**src/rtl/bbox_draw.sv**
```systemverilog
// Bounding-box outline renderer: captures a filter box, validates it and
// writes a 1-pixel BOX_COLOR rectangle into the RGB444 frame buffer.
//
// Ports:
//   clk, reset            clock, synchronous active-high reset
//   bbox_valid, x_*, y_*  box from colour filter (stable while valid)
//   bbox_ack              one-cycle capture pulse back to the filter
//   wr_en/wr_addr/wr_data frame-buffer write port, one pixel per cycle
//   busy                  high whenever not idle
//   draw_done/draw_error  completion status, held until draw_ack
//   draw_ack              controller acknowledge of draw_done
module bbox_draw #(
    parameter int             IMG_W     = 320,
    parameter int             IMG_H     = 240,
    parameter int             COORD_W   = 9,
    parameter int             ADDR_W    = 17,
    parameter int             PIX_W     = 12,
    parameter logic [PIX_W-1:0] BOX_COLOR = 12'hF00
) (
    input  logic               clk,
    input  logic               reset,
    input  logic               bbox_valid,
    input  logic [COORD_W-1:0] x_min,
    input  logic [COORD_W-1:0] x_max,
    input  logic [COORD_W-1:0] y_min,
    input  logic [COORD_W-1:0] y_max,
    output logic               bbox_ack,
    output logic               wr_en,
    output logic [ADDR_W-1:0]  wr_addr,
    output logic [PIX_W-1:0]   wr_data,
    output logic               busy,
    output logic               draw_done,
    output logic               draw_error,
    input  logic               draw_ack
);

    localparam logic [2:0] S_IDLE   = 3'd0;
    localparam logic [2:0] S_CHECK  = 3'd1;
    localparam logic [2:0] S_TOP    = 3'd2;
    localparam logic [2:0] S_BOTTOM = 3'd3;
    localparam logic [2:0] S_LEFT   = 3'd4;
    localparam logic [2:0] S_RIGHT  = 3'd5;
    localparam logic [2:0] S_DONE   = 3'd6;
    localparam logic [2:0] S_ERR    = 3'd7;

    localparam logic [COORD_W-1:0] W_LIM = COORD_W'(IMG_W);
    localparam logic [COORD_W-1:0] H_LIM = COORD_W'(IMG_H);
    localparam logic [ADDR_W-1:0]  W_MUL = ADDR_W'(IMG_W);

    logic [2:0]         state;
    logic [2:0]         state_n;
    logic [COORD_W-1:0] bx0, bx1, by0, by1;
    logic [COORD_W-1:0] cnt;
    logic [COORD_W-1:0] cnt_n;
    logic [COORD_W-1:0] px, py;
    logic               pix_en;
    logic               box_bad;
    logic [ADDR_W-1:0]  pix_addr;
    logic               in_final;
    logic               capture;

    assign box_bad = (bx0 > bx1) || (by0 > by1) ||
                     (bx1 >= W_LIM) || (by1 >= H_LIM);

    // CHECK guarantees py < IMG_H and px < IMG_W, so this fits ADDR_W.
    assign pix_addr = ADDR_W'(py) * W_MUL + ADDR_W'(px);

    assign in_final = (state == S_DONE) || (state == S_ERR);
    assign capture  = (state == S_IDLE) && bbox_valid;

    always_comb begin
        state_n = state;
        cnt_n   = cnt;
        pix_en  = 1'b0;
        px      = cnt;
        py      = by0;
        case (state)
            S_IDLE: begin
                if (bbox_valid) state_n = S_CHECK;
            end
            S_CHECK: begin
                if (box_bad) begin
                    state_n = S_ERR;
                end else begin
                    state_n = S_TOP;
                    cnt_n   = bx0;
                end
            end
            S_TOP: begin
                pix_en = 1'b1;
                px     = cnt;
                py     = by0;
                if (cnt == bx1) begin
                    state_n = S_BOTTOM;
                    cnt_n   = bx0;
                end else begin
                    cnt_n = cnt + 1'b1;
                end
            end
            S_BOTTOM: begin
                pix_en = 1'b1;
                px     = cnt;
                py     = by1;
                if (cnt == bx1) begin
                    state_n = S_LEFT;
                    cnt_n   = by0;
                end else begin
                    cnt_n = cnt + 1'b1;
                end
            end
            S_LEFT: begin
                pix_en = 1'b1;
                px     = bx0;
                py     = cnt;
                if (cnt == by1) begin
                    state_n = S_RIGHT;
                    cnt_n   = by0;
                end else begin
                    cnt_n = cnt + 1'b1;
                end
            end
            S_RIGHT: begin
                pix_en = 1'b1;
                px     = bx1;
                py     = cnt;
                if (cnt == by1) begin
                    state_n = S_DONE;
                end else begin
                    cnt_n = cnt + 1'b1;
                end
            end
            S_DONE, S_ERR: begin
                // Only an ack of a visible draw_done releases the block.
                if (draw_ack && draw_done) state_n = S_IDLE;
            end
            default: state_n = S_IDLE;
        endcase
    end

    always_ff @(posedge clk) begin
        if (reset) begin
            state      <= S_IDLE;
            cnt        <= '0;
            bx0        <= '0;
            bx1        <= '0;
            by0        <= '0;
            by1        <= '0;
            bbox_ack   <= 1'b0;
            wr_en      <= 1'b0;
            wr_addr    <= '0;
            wr_data    <= '0;
            busy       <= 1'b0;
            draw_done  <= 1'b0;
            draw_error <= 1'b0;
        end else begin
            state    <= state_n;
            cnt      <= cnt_n;
            bbox_ack <= capture;
            if (capture) begin
                bx0 <= x_min;
                bx1 <= x_max;
                by0 <= y_min;
                by1 <= y_max;
            end
            wr_en   <= pix_en;
            wr_data <= pix_en ? BOX_COLOR : '0;
            if (pix_en) wr_addr <= pix_addr;
            busy <= (state_n != S_IDLE);
            // Status rises one cycle after entering DONE/ERR, i.e. the
            // cycle after the final write, and drops once acknowledged.
            draw_done  <= in_final && (state_n != S_IDLE);
            draw_error <= (state == S_ERR) && (state_n != S_IDLE);
        end
    end

endmodule

```
**config.mk**
```make
export PLATFORM = ihp-sg13g2
export DESIGN_NAME = bbox_draw
export DESIGN_NICKNAME = d
export VERILOG_FILES = /design/src/rtl/bbox_draw.sv
export SDC_FILE = /design/constraint.sdc
export NUM_CORES = 1
export LEC_CHECK = 0
export BUFFER_PORTS_ARGS = -buffer_cell sg13g2_buf_4
export CAP_MARGIN = 20
export CORE_MARGIN = 22
export CORE_UTILIZATION = 60
export CTS_CLUSTER_DIAMETER = 30
export CTS_CLUSTER_SIZE = 6
export DETAILED_ROUTE_END_ITERATION = 12
export PLACE_DENSITY = 0.83
export SKIP_LAST_GASP = 1
export SYNTH_ARGS = -nofsm -noshare
export SYNTH_HDL_FRONTEND = slang
export SYNTH_SLANG_ARGS = --single-unit
```
**constraint.sdc**
```tcl
create_clock -name clk -period 2.1 [get_ports clk]
set_input_delay 0.21 -clock clk [delete_from_list [all_inputs] [get_ports clk]]
set_output_delay 0.21 -clock clk [all_outputs]
set_load 0.02 [all_outputs]
```
==> metrics.md, run 1 <==
| Metric | Value |
|---|---|
| Yosys warnings | 1 |
| Status | finished, violations left |
| Worst-Margin Slew | 486 ps |
| Fraction of layout cells with a size suffix above 1 | 13.5% |
| Vias in the first global route | 5768 |
| Worst Setup Start Kind | flip-flop |
| Failing checks | max-fanout violations |
| Max Freq | 496 MHz |
| First-pass DRT Iterations | 5 |
| Max-slew violation count | 0 |
| Metal2 wire length | 10.8 mm |
| Gr ovfl total | 0 |
| # fillers | 765 |
| Worst relative slew slack | 80.6% |
| Starting DRC count in detailed routing | 424 |
| Num ports | 74 |
| Area growth from synthesis to layout | 19.7% |
| PwrDens | 559 nW/um^2 |
| Synth cell count leaders | 120 x nand2_1, 82 x a21oi_1, 70 x dfrbpq_1, 61 x buf_1, 39 x nand2b_1 |
| Pin count of the biggest net entering global routing | 17 |
| Die height | 173 um |
| Fin worst setup slack | 84.4 ps |
| Post-Place Setup Slack | -9.65 ps |
| Avg Inst Size Synth | 13.5 um^2 |
| Overall routing resource usage | 10.3% |
| Final setup violation count | 0 |
| Yosys reg bits | 70 |
| CTS sink cnt | 70 |
| Via density per instance | 6.40 |
| H-tree levels | 4 |
| CTS Root Cell | buf_4 |
| Hold Crit Class | primary input to flip-flop |
| Fin nets | 950 |
| GPL Wtd Cong | 0.530 |
| Post-synthesis cell type count | 40 |
| Clock Latency Late Sink | 340 ps |
| Max-fanout violation count | 1 |
| Max Root-Sink Buffers | 2 |
| Yosys top cell by area | dfrbpq_1 |
| Initial antenna violation count | 0 |
| Routed WL | 22.8 mm |
| Routed wire per std cell | 24.9 um |
| Post-route DRC | 0 |
| Yosys top cell area share | 34.3% |
| CP required | 2310 ps |
| Top-count cell post-synth | nand2_1 |
| Area contributors post-synth | dfrbpq_1 34%, nand2_1 8.7%, a21oi_1 7.4% |
| Sequential area share after synthesis | 34.3% |
| Num CTS Buffers | 17 |
| CTS tree | done |
| Layout Utilization | 74.6% |
| Worst Skew | 4.01 ps |
| Maximum vdd drop | 13900 uV |
| Worst-path clk slew | 40 ps |
| Placed insts | 876 |
| DR WL Metal3 | 10.3 mm |
| Antenna-violating nets left | 0 |
| Post-synthesis cell area | 10000 um^2 |
| Hold Fails Final Rpt | 0 |
| DIE AREA | 30000 um^2 |
| Cells after Synth | 739 |
| Min Clock Period, post-route | 2020 ps |
| # diodes | 0 |
| Placement Rows | 33 |
| Leakage power | 320 nW |
| Hold WS | 21.1 ps |
| Core ar. | 16000 um^2 |
| Port bufs | 65 |
| Crit. End Element | flip-flop |
| Crit-path max FO | 8 |
| Post-Layout Cell Count | 918 |
| Setup CP Type | flip-flop to flip-flop |
| DP Wirelength | 17.8 mm |
| Initial Util | 62.3% |
| Tapcell Cnt | 0 |
| Synth Flop Type | dfrbpq_1 |
| DR WL Metal4 | 1.73 mm |
| Max-cap check violation count | 0 |
| Routed vias | 5872 |
| CP arrival | 2230 ps |
| First-pass GRT wire length | 36.5 mm |
| Die X | 173 um |
| Crit share post-route | 96.0% |
## stage by stage
step | power (mW) | setup TNS, ps | instance area, um^2
after floorplan | 4.69 | 0 | 10500
after global placement | 5.39 | 0 | 11300
after detailed placement | 5.49 | -9.65 | 11300
after CTS | 6.51 | -1.38 | 11800
after global routing | 7.09 | -51.1 | 12000
final | 6.69 | 0 | 12000
## final cells by class
class / count / area, um^2 / share of cell area (%)
Sequential cell: 70 / 3430 / 28.7
Clock inverter: 10 / 54.4 / 0.455
Multi-Input combinational cell: 571 / 5750 / 48.1
Clock buffer: 17 / 392 / 3.28
Inverter: 17 / 94.3 / 0.788
Tie cell: 78 / 566 / 4.73
Timing Repair Buffer: 155 / 1670 / 14.0
## cell families (layout without fill, tap and decap cells)
family / count (synthesis) / in the layout / share of synthesized area (%)
AND/OR/NAND/NOR: 326 / 326 / 28.3
other: 2 / 78 / 0.145
XOR/XNOR: 34 / 34 / 4.94
multiplexers: 27 / 27 / 4.96
buffers and inverters: 96 / 199 / 8.39
flip-flops: 70 / 70 / 34.3
AO/OA/AOI/OAI: 184 / 184 / 18.9
## where the power goes
part	switching [mW]	internal, mW
sequential	0.248	2.21
clock	0.407	0.589
combinational	1.88	1.37
## path summary, 6_finish.rpt
kind | startpoint | to | slack [ps] | cells past startpoint
max | state[2] | wr_addr[10] | 80 | 12
max reg2reg | state[2] | wr_addr[10] | 80 | 12
min reg2reg | wr_addr[9] | wr_addr[9] | 300 | 2
min | reset | wr_addr[9] | 20 | 2
## registers in the layout (all words and copies together) (netlist names), 3 cells and up
register / cells
bx1: 9
by1: 9
cnt: 9
bx0: 9
wr_addr: 17
by0: 9
state: 3
## critical path, cell delays in order (launching register included)
cell      delay [ps]
dfrbpq_2         240
buf_2            130
buf_2            130
nand2b_1          90
nand3_1          200
nand4_1          140
a22oi_1          110
nor3_2           160
buf_2            140
o21ai_1           70
a221oi_1         190
nand4_1          200
nand3_1           90
## timing repair
item	CTS	global route
setup buffers	0	15
endpoints found under the hold margin	0	0
pin swaps	0	11
resized for setup	5	19
hold buffers	0	0
setup endpoints to repair	3	9
## placed cells by master, fill, tap and decap left out, drive strengths merged, types with 8 or more instances in the layout
master,netlist,layout
a21oi,82,82
a221oi,26,26
a22oi,31,31
and2,20,20
buf,79,172
dfrbpq,70,70
inv,17,27
mux2,27,27
nand2,122,122
nand2b,40,40
nand3,20,20
nand4,15,15
nor2,38,38
nor2b,23,23
nor3,17,17
o21ai,38,38
or2,8,8
tiehi,1,70
tielo,1,8
xnor2,28,28
## per-layer routing
| layer | vias to the layer above | part of all wire, % | GRT usage (%) |
|---|---|---|---|
| Metal1 | 2886 | - | - |
| Metal4 | 4 | 7.6 | 0.643 |
| Metal3 | 313 | 45 | 16.2 |
| Metal5 | - | 0.048 | 0 |
| Metal2 | 2669 | 47 | 25.3 |
Power figures use the tool's default switching activity.
==> run 2, diff against run 1 <==
--- a/config.mk
+++ b/config.mk
@@ -8,11 +8,12 @@
 export BUFFER_PORTS_ARGS = -buffer_cell sg13g2_buf_4
 export CAP_MARGIN = 20
 export CORE_MARGIN = 22
-export CORE_UTILIZATION = 60
+export CORE_UTILIZATION = 61
+export CTS_BUF_LIST = sg13g2_buf_8
 export CTS_CLUSTER_DIAMETER = 30
 export CTS_CLUSTER_SIZE = 6
 export DETAILED_ROUTE_END_ITERATION = 12
-export PLACE_DENSITY = 0.83
+export PLACE_DENSITY = 0.84
 export SKIP_LAST_GASP = 1
 export SYNTH_ARGS = -nofsm -noshare
 export SYNTH_HDL_FRONTEND = slang
==> run 2 against run 1 <==
  * The flow still finishes with violations (max-fanout violations)
  * Register-to-register slack hardly changed
  * Setup slack worse by 7.1 ps
  * First-iteration DRC count is 2.8% higher
  * Largest cell class unchanged
  * Clock power is 0.5% lower
  * Flip-flop and latch count stayed put
  * Non-clock buffer count is 8 lower
  * Critical endpoint is now wr_addr[16]
  * Clock-buffer cell count stayed put
  * Total power is 1.7% lower
  * Core utilization is 0.18 points higher
  * Fmax is 0.35% lower
  * Final cell count is 0.87% lower
  * Highest routed layer is now Metal4
  * Critical path depth is 2 lower
==> metrics.md, run 2 (synthesis results as in run 1) <==
| Metric | Value |
|---|---|
| Status | finished, violations left |
| Failing checks | max-fanout violations |
| Slowest cell delay on critical path | 230 ps |
| Antenna-violating nets left | 0 |
| Overall Power | 6.58 mW |
| Gr ovfl total | 0 |
| Tapcell Cnt | 0 |
| CP required | 2200 ps |
| Fin nets | 942 |
| Hold_sp | reset |
| CTS Root Cell | buf_8 |
| Critical path startpoint | state[2] |
| Die height | 172 um |
| Leakage power | 318 nW |
| Post-route DRC | 0 |
| Biggest register | wr_addr |
| Worst-path clk slew | 30 ps |
| Max reg flops | 17 |
| DP Wirelength | 17.5 mm |
| Routed wire per std cell | 24.1 um |
| Slowest stage cell, crit path | nand4_1 |
| CP arrival | 2120 ps |
| Vias in the first global route | 5628 |
| FF-to-FF Start | state[2] |
| Max Freq | 494 MHz |
| Worst Setup Start Kind | flip-flop |
| Worst-Margin Slew | 303 ps |
| H-tree levels | 4 |
| Max-slew violation count | 0 |
| Crit path cell chain | buf_2 -> nand2b_2 -> a22oi_1 -> nand4_1 -> a22oi_1 -> a21o_1 -> a221oi_1 -> a221oi_1 -> a21o_1 -> nand3_1 |
| Max-cap check violation count | 0 |
| # diodes | 0 |
| Routed vias | 5711 |
| DR WL Metal4 | 1.41 mm |
| Hold_buf cts | 0 |
| Max-fanout violation count | 1 |
| Initial antenna violation count | 0 |
| Area growth from synthesis to layout | 19.1% |
| Initial Util | 62.8% |
| DIE AREA | 29600 um^2 |
| Overall routing resource usage | 10.1% |
| Core ar. | 15900 um^2 |
| Via density per instance | 6.28 |
| First-pass DRT Iterations | 4 |
| Maximum vdd drop | 9270 uV |
| GPL Wtd Cong | 0.525 |
| Crit share post-route | 96.3% |
| DR WL Metal3 | 9.98 mm |
| Port bufs | 65 |
| First-pass GRT wire length | 34.6 mm |
| Hold Crit Class | primary input to flip-flop |
| Crit-path max FO | 8 |
| Clock Latency Late Sink | 220 ps |
| Commonest non-fill, non-tap cells in the layout | 117 x nand2_1, 79 x a21oi_1, 70 x tiehi |
| PwrDens | 553 nW/um^2 |
| Fraction of layout cells with a size suffix above 1 | 13.6% |
| Setup CP Type | flip-flop to flip-flop |
| Crit. End Element | flip-flop |
| Pin count of the biggest net entering global routing | 17 |
| Commonest non-fill, non-tap cell in the layout | nand2_1 |
| Layout Utilization | 74.8% |
| Die X | 172 um |
| Final setup violation count | 0 |
| CTS sink cnt | 70 |
| Metal2 wire length | 10.6 mm |
| Num CTS Buffers | 17 |
| Worst Skew | 6.19 ps |
| Hold Fails Final Rpt | 0 |
| Max Root-Sink Buffers | 2 |
| Placement Rows | 33 |
| Routed WL | 22.0 mm |
| Num ports | 74 |
| Worst relative slew slack | 87.9% |
| Min Clock Period, post-route | 2020 ps |
| CTS tree | done |
| Starting DRC count in detailed routing | 436 |
## run 2: layer usage
metal | part of all wire [%] | vias to the layer above | GRT usage [%]
Metal1 | - | 2858 | -
Metal5 | 0 | - | 0
Metal2 | 48 | 2602 | 24.7
Metal3 | 45 | 251 | 16.3
Metal4 | 6.4 | 0 | 0.251
## run 2: path summary, 6_finish.rpt
| path | slack, ps | endpoint | cells after the start |
|---|---|---|---|
| max | 80 | wr_addr[16] | 10 |
| min | 130 | wr_addr[13] | 2 |
| max reg2reg | 80 | wr_addr[16] | 10 |
| min reg2reg | 290 | wr_addr[7] | 2 |
## run 2: layout make-up
cell class                      instances  area [um^2]
Sequential cell                        70         3430
Fill cell                             756         4020
Tie cell                               78          566
Clock inverter                         10         54.4
Clock buffer                           17          401
Inverter                               17         94.3
Timing Repair Buffer                  147         1600
Multi-Input combinational cell        571         5760
## run 2: repair_timing
action	in CTS	in global routing
gates resized for setup	0	16
setup buffers	0	12
setup endpoints to repair	0	6
## run 2: through the flow
stage	hold slack [ps]	instance area, um^2	setup WS [ps]	std cells	TNS, ps
2_1_floorplan	298	10500	216	815	0
3_3_place_gp	284	11300	79.8	871	0
3_5_place_dp	289	11300	84.5	871	0
4_1_cts	112	11800	84.2	898	0
5_1_grt	122	11900	-23.0	910	-41.4
6_report	128	11900	77.2	910	0
## run 2: power breakdown
group / internal, mW / switching [mW]
clock: 0.602 / 0.388
combinational: 1.30 / 1.83
sequential: 2.21 / 0.249
## run 2: worst max-delay path: cells and delay by family, from the launching register on
kind	cells	cell delay, ps
compound gates	6	1110
simple gates	3	460
flops	1	220
buf+inv	1	120
==> run 3, diff against run 2 <==
--- a/config.mk
+++ b/config.mk
@@ -14,6 +14,7 @@
 export CTS_CLUSTER_SIZE = 6
 export DETAILED_ROUTE_END_ITERATION = 12
 export PLACE_DENSITY = 0.84
+export RECOVER_POWER = 50
 export SKIP_LAST_GASP = 1
 export SYNTH_ARGS = -nofsm -noshare
 export SYNTH_HDL_FRONTEND = slang
==> run 3 against run 2 <==
  * The flow still finishes with violations (max-fanout violations)
  * Clock-buffer cell count unchanged
  * Global-route usage unchanged
  * Critical path depth unchanged
  * Worst hold slack about the same
  * Setup slack got worse by 2.2 ps
  * Combinational power decreased by 3%
  * First-iteration DRC count decreased by 6.0%
  * Die area unchanged
  * Critical endpoint unchanged
  * Largest cell class unchanged
  * Largest power group unchanged
==> metrics.md, run 3 (synthesis results as in run 1) <==
| Metric | Value |
|---|---|
| Switching pwr | 2.45 mW |
| Max-cap check violation count | 0 |
| Max-fanout violation count | 1 |
| Worst Skew | 6.75 ps |
| PwrDens | 554 nW/um^2 |
| # fillers | 783 |
| Num CTS Buffers | 17 |
| Hold Fails Final Rpt | 0 |
| Layout Utilization | 73.5% |
| Routed vias | 5769 |
| Slowest cell delay on critical path | 230 ps |
| Routed WL | 21.9 mm |
| Die height | 172 um |
| Area of the multi-input gates | 5760 um^2 |
| Routed wire per std cell | 24.1 um |
| DP Wirelength | 17.5 mm |
| Commonest non-fill, non-tap cell in the layout | nand2_1 |
| Slowest stage cell, crit path | nand4_1 |
| DIE AREA | 29600 um^2 |
| Logic pwr share | 46.9% |
| Final setup violation count | 0 |
| Crit. End Element | flip-flop |
| Placement Rows | 33 |
| Max Root-Sink Buffers | 2 |
| Worst-path clk slew | 30 ps |
| Failing checks | max-fanout violations |
| H-tree levels | 4 |
| Num ports | 74 |
| Worst Setup Start Kind | flip-flop |
| CP delay by family, top | compound AO/OA/AOI/OAI gates |
| Commonest non-fill, non-tap cells in the layout | 117 x nand2_1, 95 x buf_1, 79 x a21oi_1 |
| Starting DRC count in detailed routing | 410 |
| Leakage power | 322 nW |
| Sw Share | 37.9% |
| Core ar. | 15900 um^2 |
| Vias in the first global route | 5628 |
| Pin count of the biggest net entering global routing | 17 |
| Die X | 172 um |
| Critical path startpoint | state[2] |
| Overall routing resource usage | 10.1% |
| Via density per instance | 6.34 |
| Max Freq | 494 MHz |
| Max-slew violation count | 0 |
| Initial antenna violation count | 0 |
| Port bufs | 65 |
| Crit path cell chain | buf_2 -> nand2b_2 -> a22oi_1 -> nand4_1 -> a22oi_1 -> a21o_1 -> a221oi_1 -> a221oi_1 -> a21o_1 -> nand3_1 |
| Seq pwr share | 37.8% |
| Worst R2R Setup Slack | 80 ps |
| Gr ovfl total | 0 |
| Antenna-violating nets left | 0 |
| CP arrival | 2120 ps |
| GPL Wtd Cong | 0.525 |
| Area growth from synthesis to layout | 17.0% |
| Worst relative slew slack | 87.6% |
| Setup CP Type | flip-flop to flip-flop |
| Biggest register | wr_addr |
| Crit share post-route | 96.4% |
| Fraction of layout cells with a size suffix above 1 | 10.5% |
| Register Area | 3430 um^2 |
| CTS Root Cell | buf_8 |
| Post-Layout Cell Count | 910 |
| Worst-Margin Slew | 312 ps |
| Clock Latency Late Sink | 220 ps |
| CTS tree | done |
| Maximum vdd drop | 9250 uV |
| Min Clock Period, post-route | 2020 ps |
| CP required | 2200 ps |
| Hold WS | 128 ps |
| Hold_sp | reset |
| Crit-path max FO | 8 |
| Hold Crit Class | primary input to flip-flop |
| Post-route DRC | 0 |
| Max reg flops | 17 |
| Hold_buf cts | 0 |
| FF-to-FF Start | state[2] |
| Int Pwr | 4.03 mW |
| Status | finished, violations left |
| First-pass GRT wire length | 34.6 mm |
| Clock share of power | 15.3% |
| WP buf/inv | 1 |
| Placed insts | 871 |
| Initial Util | 62.8% |
| Tapcell Cnt | 0 |
| # diodes | 0 |
| CTS sink cnt | 70 |
| Fin nets | 942 |
| First-pass DRT Iterations | 4 |
==> run 3: power groups by stage <==
stage	Combinational [mW]	Clock (mW)	Sequential [mW]
CTS	3.00	1.01	2.45
floorplan	2.32	0	2.37
finish	3.04	0.989	2.45
global placement	2.90	0	2.46
detailed placement	2.99	0	2.47
global route	3.32	1.06	2.47
==> run 3: through the flow <==
step	total power [mW]	setup TNS (ps)	setup slack [ps]	instance area, um^2
2_1_floorplan	4.69	0	216	10500
3_3_place_gp	5.35	0	79.8	11300
3_5_place_dp	5.46	0	84.5	11300
4_1_cts	6.46	0	84.2	11800
5_1_grt	6.85	-41.4	-23.0	11700
6_report	6.48	0	75.0	11700
==> run 3: what timing repair did <==
action,CTS,global route
gates resized for setup,0,16
setup buffers,0,12
endpoints found under the setup margin,0,6
==> run 3: final cells by class <==
type / count / share of cell area, %
clock inverters: 10 / 0.465
flip-flops and latches: 70 / 29.3
clock buffers: 17 / 3.43
inverters: 17 / 0.806
tie cells: 78 / 4.84
multi-input cells: 571 / 49.2
repair buffers: 147 / 11.9
==> run 3: metal layers <==
layer / GRT usage [%] / part of all wire, % / wire [um] / vias up
Metal1: - / - / - / 2858
Metal2: 24.7 / 48 / 10500 / 2611
Metal3: 16.3 / 45 / 9950 / 294
Metal4: 0.251 / 6.8 / 1490 / 6
Metal5: 0 / 0.15 / 33 / -
==> run 3: path summary, 6_finish.rpt <==
kind | depth (start not counted) | endpoint
hold reg to reg | 2 | wr_addr[7]
setup reg to reg | 10 | wr_addr[16]
hold / removal | 2 | wr_addr[13]
setup / recovery | 10 | wr_addr[16]
